===== config.mk =====
export PLATFORM = asap7
export DESIGN_NAME = gate_sweep_ctrl
export DESIGN_NICKNAME = d
export VERILOG_FILES = /design/src/rtl/gate_sweep_pkg.sv /design/src/rtl/gate_sweep_timer.sv /design/src/rtl/gate_sweep_ctrl.sv
export SDC_FILE = /design/constraint.sdc
export NUM_CORES = 1
export LEC_CHECK = 0
export BUFFER_PORTS_ARGS = -buffer_cell BUFx3_ASAP7_75t_R
export CORE_UTILIZATION = 48
export CORNER = WC
export CTS_CLUSTER_SIZE = 20
export DETAILED_ROUTE_END_ITERATION = 10
export PLACE_DENSITY = 0.72
export SLEW_MARGIN = 20
export SYNTH_ARGS = -nofsm -noshare
export SYNTH_HDL_FRONTEND = slang
export SYNTH_SLANG_ARGS = --single-unit

===== constraint.sdc =====
# times in ps, capacitances in fF
create_clock -name clk -period 620 [get_ports clk]
set_clock_uncertainty 10 [all_clocks]
set_input_delay 124 -clock clk [delete_from_list [all_inputs] [get_ports clk]]
set_output_delay 124 -clock clk [all_outputs]
set_load 0.5 [all_outputs]

===== src/rtl/gate_sweep_pkg.sv =====
// Shared encodings for the gate sweep sequencer: FSM state codes and the
// truth tables of the common 2-input gates (bit index is {a,b}).
package gate_sweep_pkg;

  localparam logic [2:0] ST_IDLE  = 3'd0;
  localparam logic [2:0] ST_DRIVE = 3'd1;
  localparam logic [2:0] ST_WAIT  = 3'd2;
  localparam logic [2:0] ST_CHECK = 3'd3;
  localparam logic [2:0] ST_DONE  = 3'd4;

  typedef enum logic [2:0] {
    S_IDLE  = ST_IDLE,
    S_DRIVE = ST_DRIVE,
    S_WAIT  = ST_WAIT,
    S_CHECK = ST_CHECK,
    S_DONE  = ST_DONE
  } state_e;

  localparam logic [3:0] TRUTH_NOR  = 4'b0001;
  localparam logic [3:0] TRUTH_NAND = 4'b0111;
  localparam logic [3:0] TRUTH_AND  = 4'b1000;
  localparam logic [3:0] TRUTH_OR   = 4'b1110;
  localparam logic [3:0] TRUTH_XOR  = 4'b0110;

endpackage


===== src/rtl/gate_sweep_timer.sv =====
// Loadable 8-bit down-counter timing the settle window of each vector.
// `zero` flags the decrement that brings the count to 0.
module gate_sweep_timer (
  input  logic       clk,
  input  logic       rst_n,
  input  logic       load,
  input  logic [7:0] load_val,
  input  logic       dec,
  output logic [7:0] value,
  output logic       zero
);

  logic [7:0] value_d;
  logic [7:0] value_q;

  // next count: load wins over decrement, and the count never wraps below 0
  always_comb begin
    value_d = value_q;
    if (load) begin
      value_d = load_val;
    end else if (dec && (value_q != 8'd0)) begin
      value_d = value_q - 8'd1;
    end else begin
      value_d = value_q;
    end
  end

  // count register
  always_ff @(posedge clk or negedge rst_n) begin
    if (!rst_n) begin
      value_q <= 8'd0;
    end else begin
      value_q <= value_d;
    end
  end

  assign value = value_q;
  assign zero  = dec && (value_q <= 8'd1);

endmodule


===== src/rtl/gate_sweep_ctrl.sv =====
// Drives a 2-input gate under test through 00,01,10,11 and checks y against TRUTH.
// Define GATE_SWEEP_ERR_COUNT_EN to add the saturating err_count port.
module gate_sweep_ctrl
  import gate_sweep_pkg::*;
#(
  parameter logic [3:0] TRUTH      = TRUTH_NOR,
  parameter int         SETTLE_CYC = 2
) (
  input  logic       clk,
  input  logic       rst_n,
  input  logic       start,
  input  logic       y,
  output logic       a,
  output logic       b,
  output logic       busy,
  output logic       done,
  output logic       pass,
  output logic [3:0] fail_mask
`ifdef GATE_SWEEP_ERR_COUNT_EN
  ,
  output logic [7:0] err_count
`endif
);

  localparam logic [7:0] SETTLE_LD = 8'(SETTLE_CYC);

  state_e     state_d, state_q;
  logic [1:0] idx_d, idx_q;
  logic       a_d, a_q;
  logic       b_d, b_q;
  logic       busy_d, busy_q;
  logic       done_d, done_q;
  logic       pass_d, pass_q;
  logic [3:0] fail_mask_d, fail_mask_q;
  logic       mismatch;
  logic       tmr_load;
  logic       tmr_dec;
  logic [7:0] tmr_value;
  logic       tmr_zero;

  gate_sweep_timer u_timer (
    .clk      (clk),
    .rst_n    (rst_n),
    .load     (tmr_load),
    .load_val (SETTLE_LD),
    .dec      (tmr_dec),
    .value    (tmr_value),
    .zero     (tmr_zero)
  );

  // sequencer next-state and next-output logic
  always_comb begin
    state_d     = state_q;
    idx_d       = idx_q;
    a_d         = a_q;
    b_d         = b_q;
    busy_d      = busy_q;
    done_d      = 1'b0;
    pass_d      = pass_q;
    fail_mask_d = fail_mask_q;
    mismatch    = 1'b0;
    tmr_load    = 1'b0;
    tmr_dec     = 1'b0;

    case (state_q)
      S_IDLE: begin
        if (start) begin
          fail_mask_d = 4'b0000;
          pass_d      = 1'b0;
          idx_d       = 2'd0;
          busy_d      = 1'b1;
          state_d     = S_DRIVE;
        end else begin
          state_d = S_IDLE;
        end
      end
      S_DRIVE: begin
        {a_d, b_d} = idx_q;
        tmr_load   = 1'b1;
        state_d    = S_WAIT;
      end
      S_WAIT: begin
        tmr_dec = 1'b1;
        // a zero count can only appear if the timer was disturbed; never stall on it
        if (tmr_zero || (tmr_value == 8'd0)) begin
          state_d = S_CHECK;
        end else begin
          state_d = S_WAIT;
        end
      end
      S_CHECK: begin
        mismatch = (y != TRUTH[idx_q]);
        if (mismatch) begin
          fail_mask_d[idx_q] = 1'b1;
        end else begin
          fail_mask_d = fail_mask_q;
        end
        if (idx_q == 2'd3) begin
          busy_d  = 1'b0;
          done_d  = 1'b1;
          pass_d  = (fail_mask_d == 4'b0000);
          state_d = S_DONE;
        end else begin
          idx_d   = idx_q + 2'd1;
          state_d = S_DRIVE;
        end
      end
      S_DONE: begin
        state_d = S_IDLE;
      end
      default: begin
        busy_d  = 1'b0;
        state_d = S_IDLE;
      end
    endcase
  end

  // sequencer and result registers
  always_ff @(posedge clk or negedge rst_n) begin
    if (!rst_n) begin
      state_q     <= S_IDLE;
      idx_q       <= 2'd0;
      a_q         <= 1'b0;
      b_q         <= 1'b0;
      busy_q      <= 1'b0;
      done_q      <= 1'b0;
      pass_q      <= 1'b0;
      fail_mask_q <= 4'b0000;
    end else begin
      state_q     <= state_d;
      idx_q       <= idx_d;
      a_q         <= a_d;
      b_q         <= b_d;
      busy_q      <= busy_d;
      done_q      <= done_d;
      pass_q      <= pass_d;
      fail_mask_q <= fail_mask_d;
    end
  end

  assign a         = a_q;
  assign b         = b_q;
  assign busy      = busy_q;
  assign done      = done_q;
  assign pass      = pass_q;
  assign fail_mask = fail_mask_q;

`ifdef GATE_SWEEP_ERR_COUNT_EN
  logic [7:0] err_count_d, err_count_q;

  // lifetime mismatch count, saturating, cleared only by reset
  always_comb begin
    if (mismatch && (err_count_q != 8'hFF)) begin
      err_count_d = err_count_q + 8'd1;
    end else begin
      err_count_d = err_count_q;
    end
  end

  // error counter register
  always_ff @(posedge clk or negedge rst_n) begin
    if (!rst_n) begin
      err_count_q <= 8'd0;
    end else begin
      err_count_q <= err_count_d;
    end
  end

  assign err_count = err_count_q;
`endif

endmodule

Yosys cells after proc, flatten, opt, wreduce, memory -nomap -nowiden
Index checks and enable logic that the tools add are counted.
{ "totals": {"register_bits": 22, "in_bits": 4, "out_inout_bits": 9} }
{ "classes": {"add_sub_neg": 2, "n_lt_le_gt_ge": 3, "eq_ne": 9, "n_mux": 27, "n_bitwise": 2, "reduce_logical": 15} }
{ "ops": {"columns": ["cell", "n"], "rows": [
  ["$mux W8", 2],
  ["$mux W1", 12],
  ["$mux W4", 3],
  ["$pmux W3 S4", 1],
  ["$reduce_and A3 Y1", 3],
  ["$le A8 B1 Y1 const B", 1],
  ["$logic_not A8 Y1", 1],
  ["$pmux W4 S2", 1],
  ["$reduce_bool A8 Y1", 1],
  ["$sub A8 B1 Y8 const B", 1],
  ["$eq A3 B2 Y1 const B", 2],
  ["$ne A2 B2 Y1 const B", 3],
  ["$logic_not A4 Y1", 1],
  ["$mux W2", 2],
  ["$or A4 B4 Y4", 1],
  ["$pmux W2 S2", 1],
  ["$reduce_bool A2 Y1", 2],
  ["$eq A3 B1 Y1 const B", 1],
  ["$eq A3 B3 Y1 const B", 1],
  ["$logic_and A1 B1 Y1", 3],
  ["$logic_not A3 Y1", 1],
  ["$lt A2 B3 Y1 const B", 1],
  ["$mux W3", 1],
  ["$pmux W1 S3", 1],
  ["11 further kinds", 11]
]} }

Logic depth before layout (Yosys ltp)
Gate-level depths: netlist of run 1.
{ "depth": {"ltp_word": 10, "mapped_depth": 7} }

Modules after synthesis
Synthesis of run 1 repeated with hierarchy kept, for this count alone.
{ "hier_totals": {"hier_cells": 136, "hier_area_um2": 17.773} }
{ "by_module_without_submodules": {"columns": ["mod", "n_inst", "cells_per_inst", "area_each_um2", "seq_area_each_um2"], "rows": [
  ["gate_sweep_ctrl", 1, 75, 9.973, 4.928],
  ["gate_sweep_timer", 1, 61, 7.800, 3.033]
]} }

Least setup slack after synthesis of run 1
OpenSTA, ideal clock, no wires.
{ "synth_path": {"path_kind": "register to register", "start": "register u_timer.value_q[4], in the netlist u_timer.value[4]", "end": "register u_timer.value_q[6], in the netlist u_timer.value[6]", "setup_time_ps": 34.0, "t_arrival_ps": 326.0, "required_time_ps": 576.0, "slack_ps": 250.0, "path_stages_with_launch": 6, "cell_sequence": "DFFASRHQNx1 > AND5x1 > AOI211x1 > BUFx6f > AND3x2 > OA21x2"} }
{ "synth_between": {"elab_chain_cells": 3} }
{ "synth_lines": {"columns": ["item", "line", "text"], "rows": [
  ["start: declaration", "gate_sweep_timer.sv:14", "logic [7:0] value_q;"],
  ["start signal: assignment", "gate_sweep_timer.sv:33", "value_q <= value_d;"],
  ["$sub A8 B1 Y8 / $reduce_bool A8 Y1 (equally long branches)", "gate_sweep_timer.sv:22, gate_sweep_timer.sv:21", null],
  ["$mux W8 / $logic_and A1 B1 Y1 (equally long branches)", "gate_sweep_timer.sv:21", "end else if (dec && (value_q != 8'd0)) begin"],
  ["$mux W8 / $reduce_bool A2 Y1 (equally long branches)", null, null]
]} }
Parallel ways exist; a longest one is shown, timed or not. The select of a mux whose other input is x is not followed.
A chain may end at the register's enable or synchronous reset.

Worst setup path after layout of run 1
Same ends and word-level chain as after synthesis.

==> out/qor.yml, run 1 <==
cts:
  post-cts-setup-buffer-count: 0
  clk_pin_slew_ps: 56
  cts_tree: "built"
  clockBufferDepth: 2
  clk_latency_ps: 70
  htreeDepth: 1
  cts_made_buffers: 3
  ctsHoldBuffers: 0
  cts.sinks: 21
  post_cts_resized: 0
  cts_root_buf: "BUFx2"
placement:
  place_inst: 179
  dpl_cell_area_um2: 18.6
  hpwl_um: 193
  gp_congestion: 0.512
  io_buffer_count: 12
routing:
  antenna_left: 0
  drc: 0
  vias: 1063
  m3WireLength_um: 120
  m4_length_um: 20
  drt_pre_antenna_iters: 2
  drt-initial-drc-count: 28
  wl_m2_um: 101
  routedWlPerCell_um: 1.37
  avgViaCountPerCell: 5.81
  routed_wl_um: 251
timing:
  period_minus_slack_ps: 435
  whs_ps: 39.1
  rsz0062_at_grt: "false"
  report.final.hold_viol_count: 0
  worst_slew_pin_slew_ps: 217
  setup_tns_ps: 0
  relSlewSlack_pct: 32.2
  max_freq_mhz: 2300
  finalCritPeriodShare_pct: 70.2
  drv_slew: 0
  finalSetupViolCount: 0
setup_path:
  crit_path_end_kind: "flip-flop"
  cp_max_fo: 12
  cpPeakStageDelay_ps: 127
  startpoint_type: "flip-flop"
  cp_slowest_cell: "DFFASRHQNx1"
  cp.arrival_ps: 473
  crit_family: "compound AO/OA/AOI/OAI gates"
  critPathKind: "reg2reg"
  crit_chain: "AND5x1 -> AOI211x1 -> AND3x2 -> OA21x2"
  crit_required_ps: 657
  path_buf_inv: 0
final_layout:
  layoutNonFillerInstCount: 183
  antenna_cells: 0
  final_cell_mix: "21 x DFFASRHQNx1, 21 x TIEHIx1, 19 x INVx1"
  finalNetCount: 146
  area_growth_pct: 16.3
  finalInstanceArea_um2: 19.0
  drive_gt1_share_pct: 25.5
global_route:
  grt_pass1_vias: 960
  grt.overflow.total: 0
  grt_util_all_layers_pct: 5.48
  grt_max_degree: 22
  grt_pass1_wl_um: 418
min_path:
  holdCritPathClass: "in2async"
floorplan:
  core_um2: 32.8
  start_util_pct: 49.8
  dieArea_um2: 61.3
  die_x_um: 7.83
  ios: 13
  die_h_um: 7.83
  rows: 21
logic_synthesis:
  yosysSeqAreaShare_pct: 48.8
  ys_seq_elements: 21
  synth_comb_area_leader: "simple AND/OR/NAND/NOR gates"
  synthAdderAreaFrac_pct: 0.804
  synthXorXnorAreaFrac_pct: 0
  syn-cell-area_um2: 16.3
  synth_cells: 112
  ys_warn_count: 1
  synth_compound_area_share_pct: 19.6
  synth-simple-area-share_pct: 19.9
  yosysUniqueCellTypes: 27
  syn-mean-instance-area_um2: 0.146
job:
  maxCapViolations: 0
run_status:
  outcome: "complete, no violations"
power:
  power_uw: 142
  leakagePower_uw: 0.178
  peakVddDrop_uv: 6050
  power.density_nw_per_um2: 7470
==> routing by layer <==
| metal | vias to the layer above | global-route usage, % | share of wire [%] |
|---|---|---|---|
| M7 | - | 0 | 0 |
| M6 | 0 | 0 | 0 |
| M5 | 0 | 2.23 | 3.2 |
| M4 | 11 | 1.74 | 8.0 |
| M3 | 61 | 10.2 | 48 |
| M2 | 579 | 13.0 | 40 |
| M1 | 412 | - | - |
==> cell families (layout without fill, tap and decap cells) <==
logic type,after synthesis,after routing
AND/OR/NAND/NOR,33,33
AO/OA/AOI/OAI,30,30
buffers and inverters,26,35
flip-flops,21,21
adder cells (fa/ha/maj),1,1
other,1,21
==> synth_stat cells, drive strengths merged <==
| library cell | n | area, µm² |
|---|---|---|
| TIEHI | 1 | 0.0437 |
| AND3 | 12 | 1.09 |
| NOR2 | 2 | 0.175 |
| NOR3 | 2 | 0.321 |
| OR3 | 3 | 0.262 |
| OR2 | 3 | 0.262 |
| NAND2 | 3 | 0.321 |
| AND2 | 2 | 0.175 |
| AOI21 | 4 | 0.467 |
| AO32 | 1 | 0.117 |
| AO21 | 13 | 1.17 |
| MAJ | 1 | 0.131 |
| OAI21 | 1 | 0.117 |
| AOI211 | 3 | 0.525 |
| OA21 | 8 | 0.816 |
| AND4 | 4 | 0.408 |
| INV | 19 | 0.831 |
| BUF | 7 | 0.904 |
| AND5 | 2 | 0.233 |
| DFFASRHQN | 21 | 7.96 |
==> state kept, by name (all words and copies together), names as in the netlist, 2 cells and up <==
name	count
fail_mask	4
idx_q	2
state_q	2
u_timer.value	8
==> path summary, 6_finish.rpt <==
kind | startpoint | depth (start not counted) | end | slack, ps
setup / recovery | u_timer.value[4] | 4 | u_timer.value[6] | 185
hold / removal | rst_n | 1 | state_q[1] | 39
setup reg to reg | u_timer.value[4] | 4 | u_timer.value[6] | 185
hold reg to reg | u_timer.value[7] | 1 | u_timer.value[7] | 75
max in group asynchronous | rst_n | 1 | u_timer.value[2] | 527
min in group clk | u_timer.value[7] | 1 | u_timer.value[7] | 75
==> report_power, final <==
| group | leakage (µW) | internal [µW] | total (µW) | switching [µW] |
|---|---|---|---|---|
| clock network | 0.00707 | 9.19 | 18.4 | 9.16 |
| registers | 0.0448 | 43.4 | 57.2 | 13.7 |
| logic | 0.126 | 35.2 | 66.3 | 31.0 |
| total | 0.178 | 87.8 | 142 | 53.9 |
==> layout make-up <==
class	count	area [µm²]
flip-flops and latches	21	7.96
multi-input cells	64	6.59
fillers	194	13.8
tie cells	21	0.919
repair buffers	12	1.05
clock buffers	4	0.423
inverters	19	0.831
well taps	42	1.22
==> per-stage QoR <==
stage          setup WS, ps  utilization, %
6_report                185            58.0
5_1_grt                 174            58.0
4_1_cts                 188            58.0
3_5_place_dp            191            56.7
3_3_place_gp            198            56.7
2_1_floorplan           250               -
(Power assumes the default switching activity.)
==> inputs of run 2 (changes only) <==
Clock period 620 ps to 420 ps, I/O delays scaled along.
==> out/qor.yml, run 2 (same netlist as run 1, synthesis figures left out) <==
run_status:
  outcome: "complete, no violations"
setup_path:
  cp.arrival_ps: 299
  cp_max_fo: 5
  startpoint_type: "flip-flop"
  r2r-end: "u_timer.value[6]"
  crit_required_ps: 326
  regToRegSetupSlack_ps: 27
  worstRegToRegCells: 5
  rr_startpoint: "u_timer.value[5]"
  critPathKind: "reg2out"
  crit_path_end_kind: "output pin"
global_route:
  grt.overflow.total: 0
  grt_pass1_wl_um: 493
  grt_pass1_vias: 1095
  grt_util_all_layers_pct: 6.37
  grt_max_degree: 22
timing:
  setup_tns_ps: 0
  rsz0062_at_grt: "false"
  report.final.hold_viol_count: 0
  max_freq_mhz: 2540
  finalCritPeriodShare_pct: 93.6
  relSlewSlack_pct: 55.6
  finalSetupViolCount: 0
  period_minus_slack_ps: 393
  drv_slew: 0
  whs_ps: 20.8
  worst_slew_pin_slew_ps: 142
floorplan:
  rows: 21
  start_util_pct: 49.8
  ios: 13
  die_x_um: 7.83
  core_um2: 32.8
  dieArea_um2: 61.3
  die_h_um: 7.83
cts:
  clockBufferDepth: 2
  clk_pin_slew_ps: 58
  cts_made_buffers: 3
  cts.sinks: 21
  cts_root_buf: "BUFx2"
  cts_tree: "built"
  htreeDepth: 1
  clk_latency_ps: 71
  post-cts-setup-buffer-count: 0
routing:
  antenna_left: 0
  routedWlPerCell_um: 1.47
  drt-initial-drc-count: 48
  avgViaCountPerCell: 5.95
  drc: 0
  vias: 1130
  drt_pre_antenna_iters: 2
  routed_wl_um: 280
placement:
  io_buffer_count: 12
  hpwl_um: 210
  gp_congestion: 0.496
power:
  power.density_nw_per_um2: 11100
  peakVddDrop_uv: 7510
  leakagePower_uw: 0.187
final_layout:
  largest_reg_flops: 8
  area_growth_pct: 19.5
  drive_gt1_share_pct: 29.1
  fillers: 185
  antenna_cells: 0
  finalNetCount: 153
  final_cell_mix: "21 x DFFASRHQNx1, 21 x TIEHIx1, 19 x INVx1"
job:
  maxCapViolations: 0
min_path:
  holdCritPathClass: "in2async"
run 2: changes by cell type in the layout (fill, tap and decap cells not counted), sizes merged:
cell | previous run | this run
BUF | 16 | 23
run 2: power by group:
group          switching, µW  internal (µW)  leakage, µW  total (µW)
registers               17.1           64.1       0.0448        81.2
logic                   51.9           55.8        0.135         108
clock network           14.4           13.6      0.00707        28.0
run 2: stage by stage:
| step | area [µm²] | instances | worst slack [ps] | total power, µW | utilization [%] |
|---|---|---|---|---|---|
| floorplan | 17.2 | 132 | 50.0 | 176 | - |
| global placement | 19.0 | 185 | 45.2 | 187 | 58.0 |
| detailed placement | 19.0 | 185 | 36.1 | 189 | 58.0 |
| CTS | 19.5 | 190 | 26.3 | 217 | 59.5 |
| global route | 19.5 | 190 | 13.1 | 226 | 59.5 |
| finish | 19.5 | 190 | 26.9 | 217 | 59.5 |
run 2: how the worst max path moves through the flow:
stage	slack, ps	start	cells past startpoint	endpoint
after CTS	26	done	3	done
after global routing	13	done	3	done
after floorplan	50	u_timer.value[4]	5	u_timer.value[6]
after global placement	45	u_timer.value[5]	5	u_timer.value[6]
after detailed placement	36	u_timer.value[5]	5	u_timer.value[6]
final	27	done	3	done
run 2: critical path: stages (launching register included):
cell	delay, ps
DFFASRHQNx1	127
BUFx2	54
INVx1	20
BUFx3	27
run 2: final cells by class:
class / count / area [µm²] / share of cell area [%]
sequential: 21 / 7.96 / 40.8
multi-input combinational: 64 / 6.59 / 33.8
timing repair buffer: 19 / 1.56 / 8.00
tap: 42 / 1.22 / 6.28
tie: 21 / 0.919 / 4.71
inverter: 19 / 0.831 / 4.26
clock buffer: 4 / 0.423 / 2.17
run 2: per-layer routing:
metal / part of all wire [%] / GRT usage (%) / vias up / wire (µm)
M1: - / - / 426 / -
M2: 39 / 15.1 / 630 / 108
M3: 49 / 11.9 / 63 / 137
M4: 8.2 / 1.67 / 11 / 23
M5: 3.9 / 2.81 / 0 / 11
M6: 0 / 0 / 0 / 0
M7: 0 / 0 / - / 0
run 2: repair_timing:
item | 4_1_cts | 5_1_grt
endpoints found under the hold margin | 18 | 0
resized for setup | 0 | 0
hold buffers | 1 | 0
==> inputs of run 3 (changes only) <==
Settings changed: CORE_UTILIZATION 48 to 45, CTS_BUF_LIST from default to BUFx8_ASAP7_75t_R, PLACE_DENSITY 0.72 to 0.68.
==> out/qor.yml, run 3 (same netlist as run 1, synthesis figures left out) <==
timing:
  drv_slew: 0
  report.final.hold_viol_count: 0
  finalCritPeriodShare_pct: 91.9
  rsz0062_at_grt: "false"
  max_freq_mhz: 2590
  setup_tns_ps: 0
  finalSetupViolCount: 0
  period_minus_slack_ps: 386
  worst_slew_pin_slew_ps: 139
  relSlewSlack_pct: 56.5
routing:
  routed_wl_um: 277
  wl_m2_um: 107
  drt_pre_antenna_iters: 3
  antenna_left: 0
  avgViaCountPerCell: 5.84
  m3WireLength_um: 135
  vias: 1121
  drc: 0
  routedWlPerCell_um: 1.44
  drt-initial-drc-count: 35
  m4_length_um: 24
final_layout:
  area_growth_pct: 20.8
  final_cell_mix: "21 x DFFASRHQNx1, 21 x TIEHIx1, 19 x INVx1"
  layoutNonFillerInstCount: 192
  finalNetCount: 153
  antenna_cells: 0
  drive_gt1_share_pct: 29.1
  largest_reg_flops: 8
  final_util_pct: 55.4
min_path:
  holdCritPathClass: "in2async"
cts:
  clk_pin_slew_ps: 24
  cts_root_buf: "BUFx8"
  post-cts-setup-buffer-count: 0
  post_cts_resized: 0
  cts_tree: "built"
  ctsHoldBuffers: 0
  htreeDepth: 1
  cts.sinks: 21
  clockBufferDepth: 2
  clk_latency_ps: 64
  cts_made_buffers: 3
floorplan:
  dieArea_um2: 64.4
  core_um2: 35.6
  start_util_pct: 45.9
  ios: 13
  rows: 22
  die_h_um: 8.02
  die_x_um: 8.02
setup_path:
  crit_path_end_kind: "flip-flop"
  rr_startpoint: "u_timer.value[5]"
  crit_start: "u_timer.value[5]"
  cpPeakStageDelay_ps: 112
  crit_chain: "AND5x1 -> AOI211x1 -> BUFx2 -> AND3x2 -> OA21x2"
  critPathKind: "reg2reg"
  startpoint_type: "flip-flop"
  cp_max_fo: 12
  cp_slowest_cell: "DFFASRHQNx1"
  regToRegSetupSlack_ps: 34
  crit_end: "u_timer.value[6]"
  crit_required_ps: 448
  cp.arrival_ps: 414
  r2r-end: "u_timer.value[6]"
  worstRegToRegCells: 5
global_route:
  grt_pass1_vias: 1043
  grt_util_all_layers_pct: 5.48
  grt_pass1_wl_um: 459
  grt_max_degree: 22
  grt.overflow.total: 0
placement:
  io_buffer_count: 12
  place_inst: 188
  gp_congestion: 0.512
  hpwl_um: 206
power:
  peakVddDrop_uv: 3310
  power.density_nw_per_um2: 11400
  leakagePower_uw: 0.190
run_status:
  outcome: "complete, no violations"
job:
  maxCapViolations: 0
run 3: cell types whose count changed in the layout (fill, tap and decap cells not counted):
cell / delta
INVx2: +1
BUFx8: +3
BUFx10: -1
BUFx2: -3
run 3: how the worst min path moves through the flow:
stage                           from          endpoint  slack, ps
floorplan                      rst_n                 a         46
global placement    u_timer.value[7]  u_timer.value[7]         77
detailed placement  u_timer.value[7]  u_timer.value[7]         77
CTS                            rst_n  u_timer.value[1]         16
global route                   rst_n  u_timer.value[1]         17
finish                         rst_n        state_q[1]         14
run 3: through the flow:
step	area, µm²	worst slack, ps	hold WS (ps)	power [µW]
global route	19.7	27.1	17.0	232
CTS	19.7	37.8	15.7	225
detailed placement	19.1	38.4	77.0	190
global placement	19.1	45.3	76.7	188
finish	19.7	34.1	14.3	224
floorplan	17.2	50.0	45.8	176
run 3: final cells by class:
cell class	count	area [µm²]
fill	189	15.9
sequential	21	7.96
multi-input combinational	64	6.59
timing repair buffer	19	1.56
tap	44	1.28
tie	21	0.919
inverter	19	0.831
clock buffer	3	0.525
clock inverter	1	0.0583
run 3: power breakdown:
group / internal (µW) / total (µW) / switching (µW)
combinational: 56.4 / 110 / 53.4
sequential: 64.5 / 79.8 / 15.3
clock: 19.5 / 34.4 / 14.9
total: 140 / 224 / 83.5
run 3: critical path: cells and delay by family, from the launching register on:
family	cells	cell delay [ps]
buffers and inverters	1	64
flip-flops	1	112
AO/OA/AOI/OAI	2	57
AND/OR/NAND/NOR	2	115
run 3: routing by layer:
| layer | track usage (%) | share of wire [%] | up-vias |
|---|---|---|---|
| M1 | - | - | 426 |
| M2 | 12.6 | 39 | 617 |
| M3 | 10.4 | 49 | 68 |
| M4 | 1.83 | 8.7 | 10 |
| M5 | 2.12 | 3.2 | 0 |
| M6 | 0 | 0 | 0 |
| M7 | 0 | 0 | - |
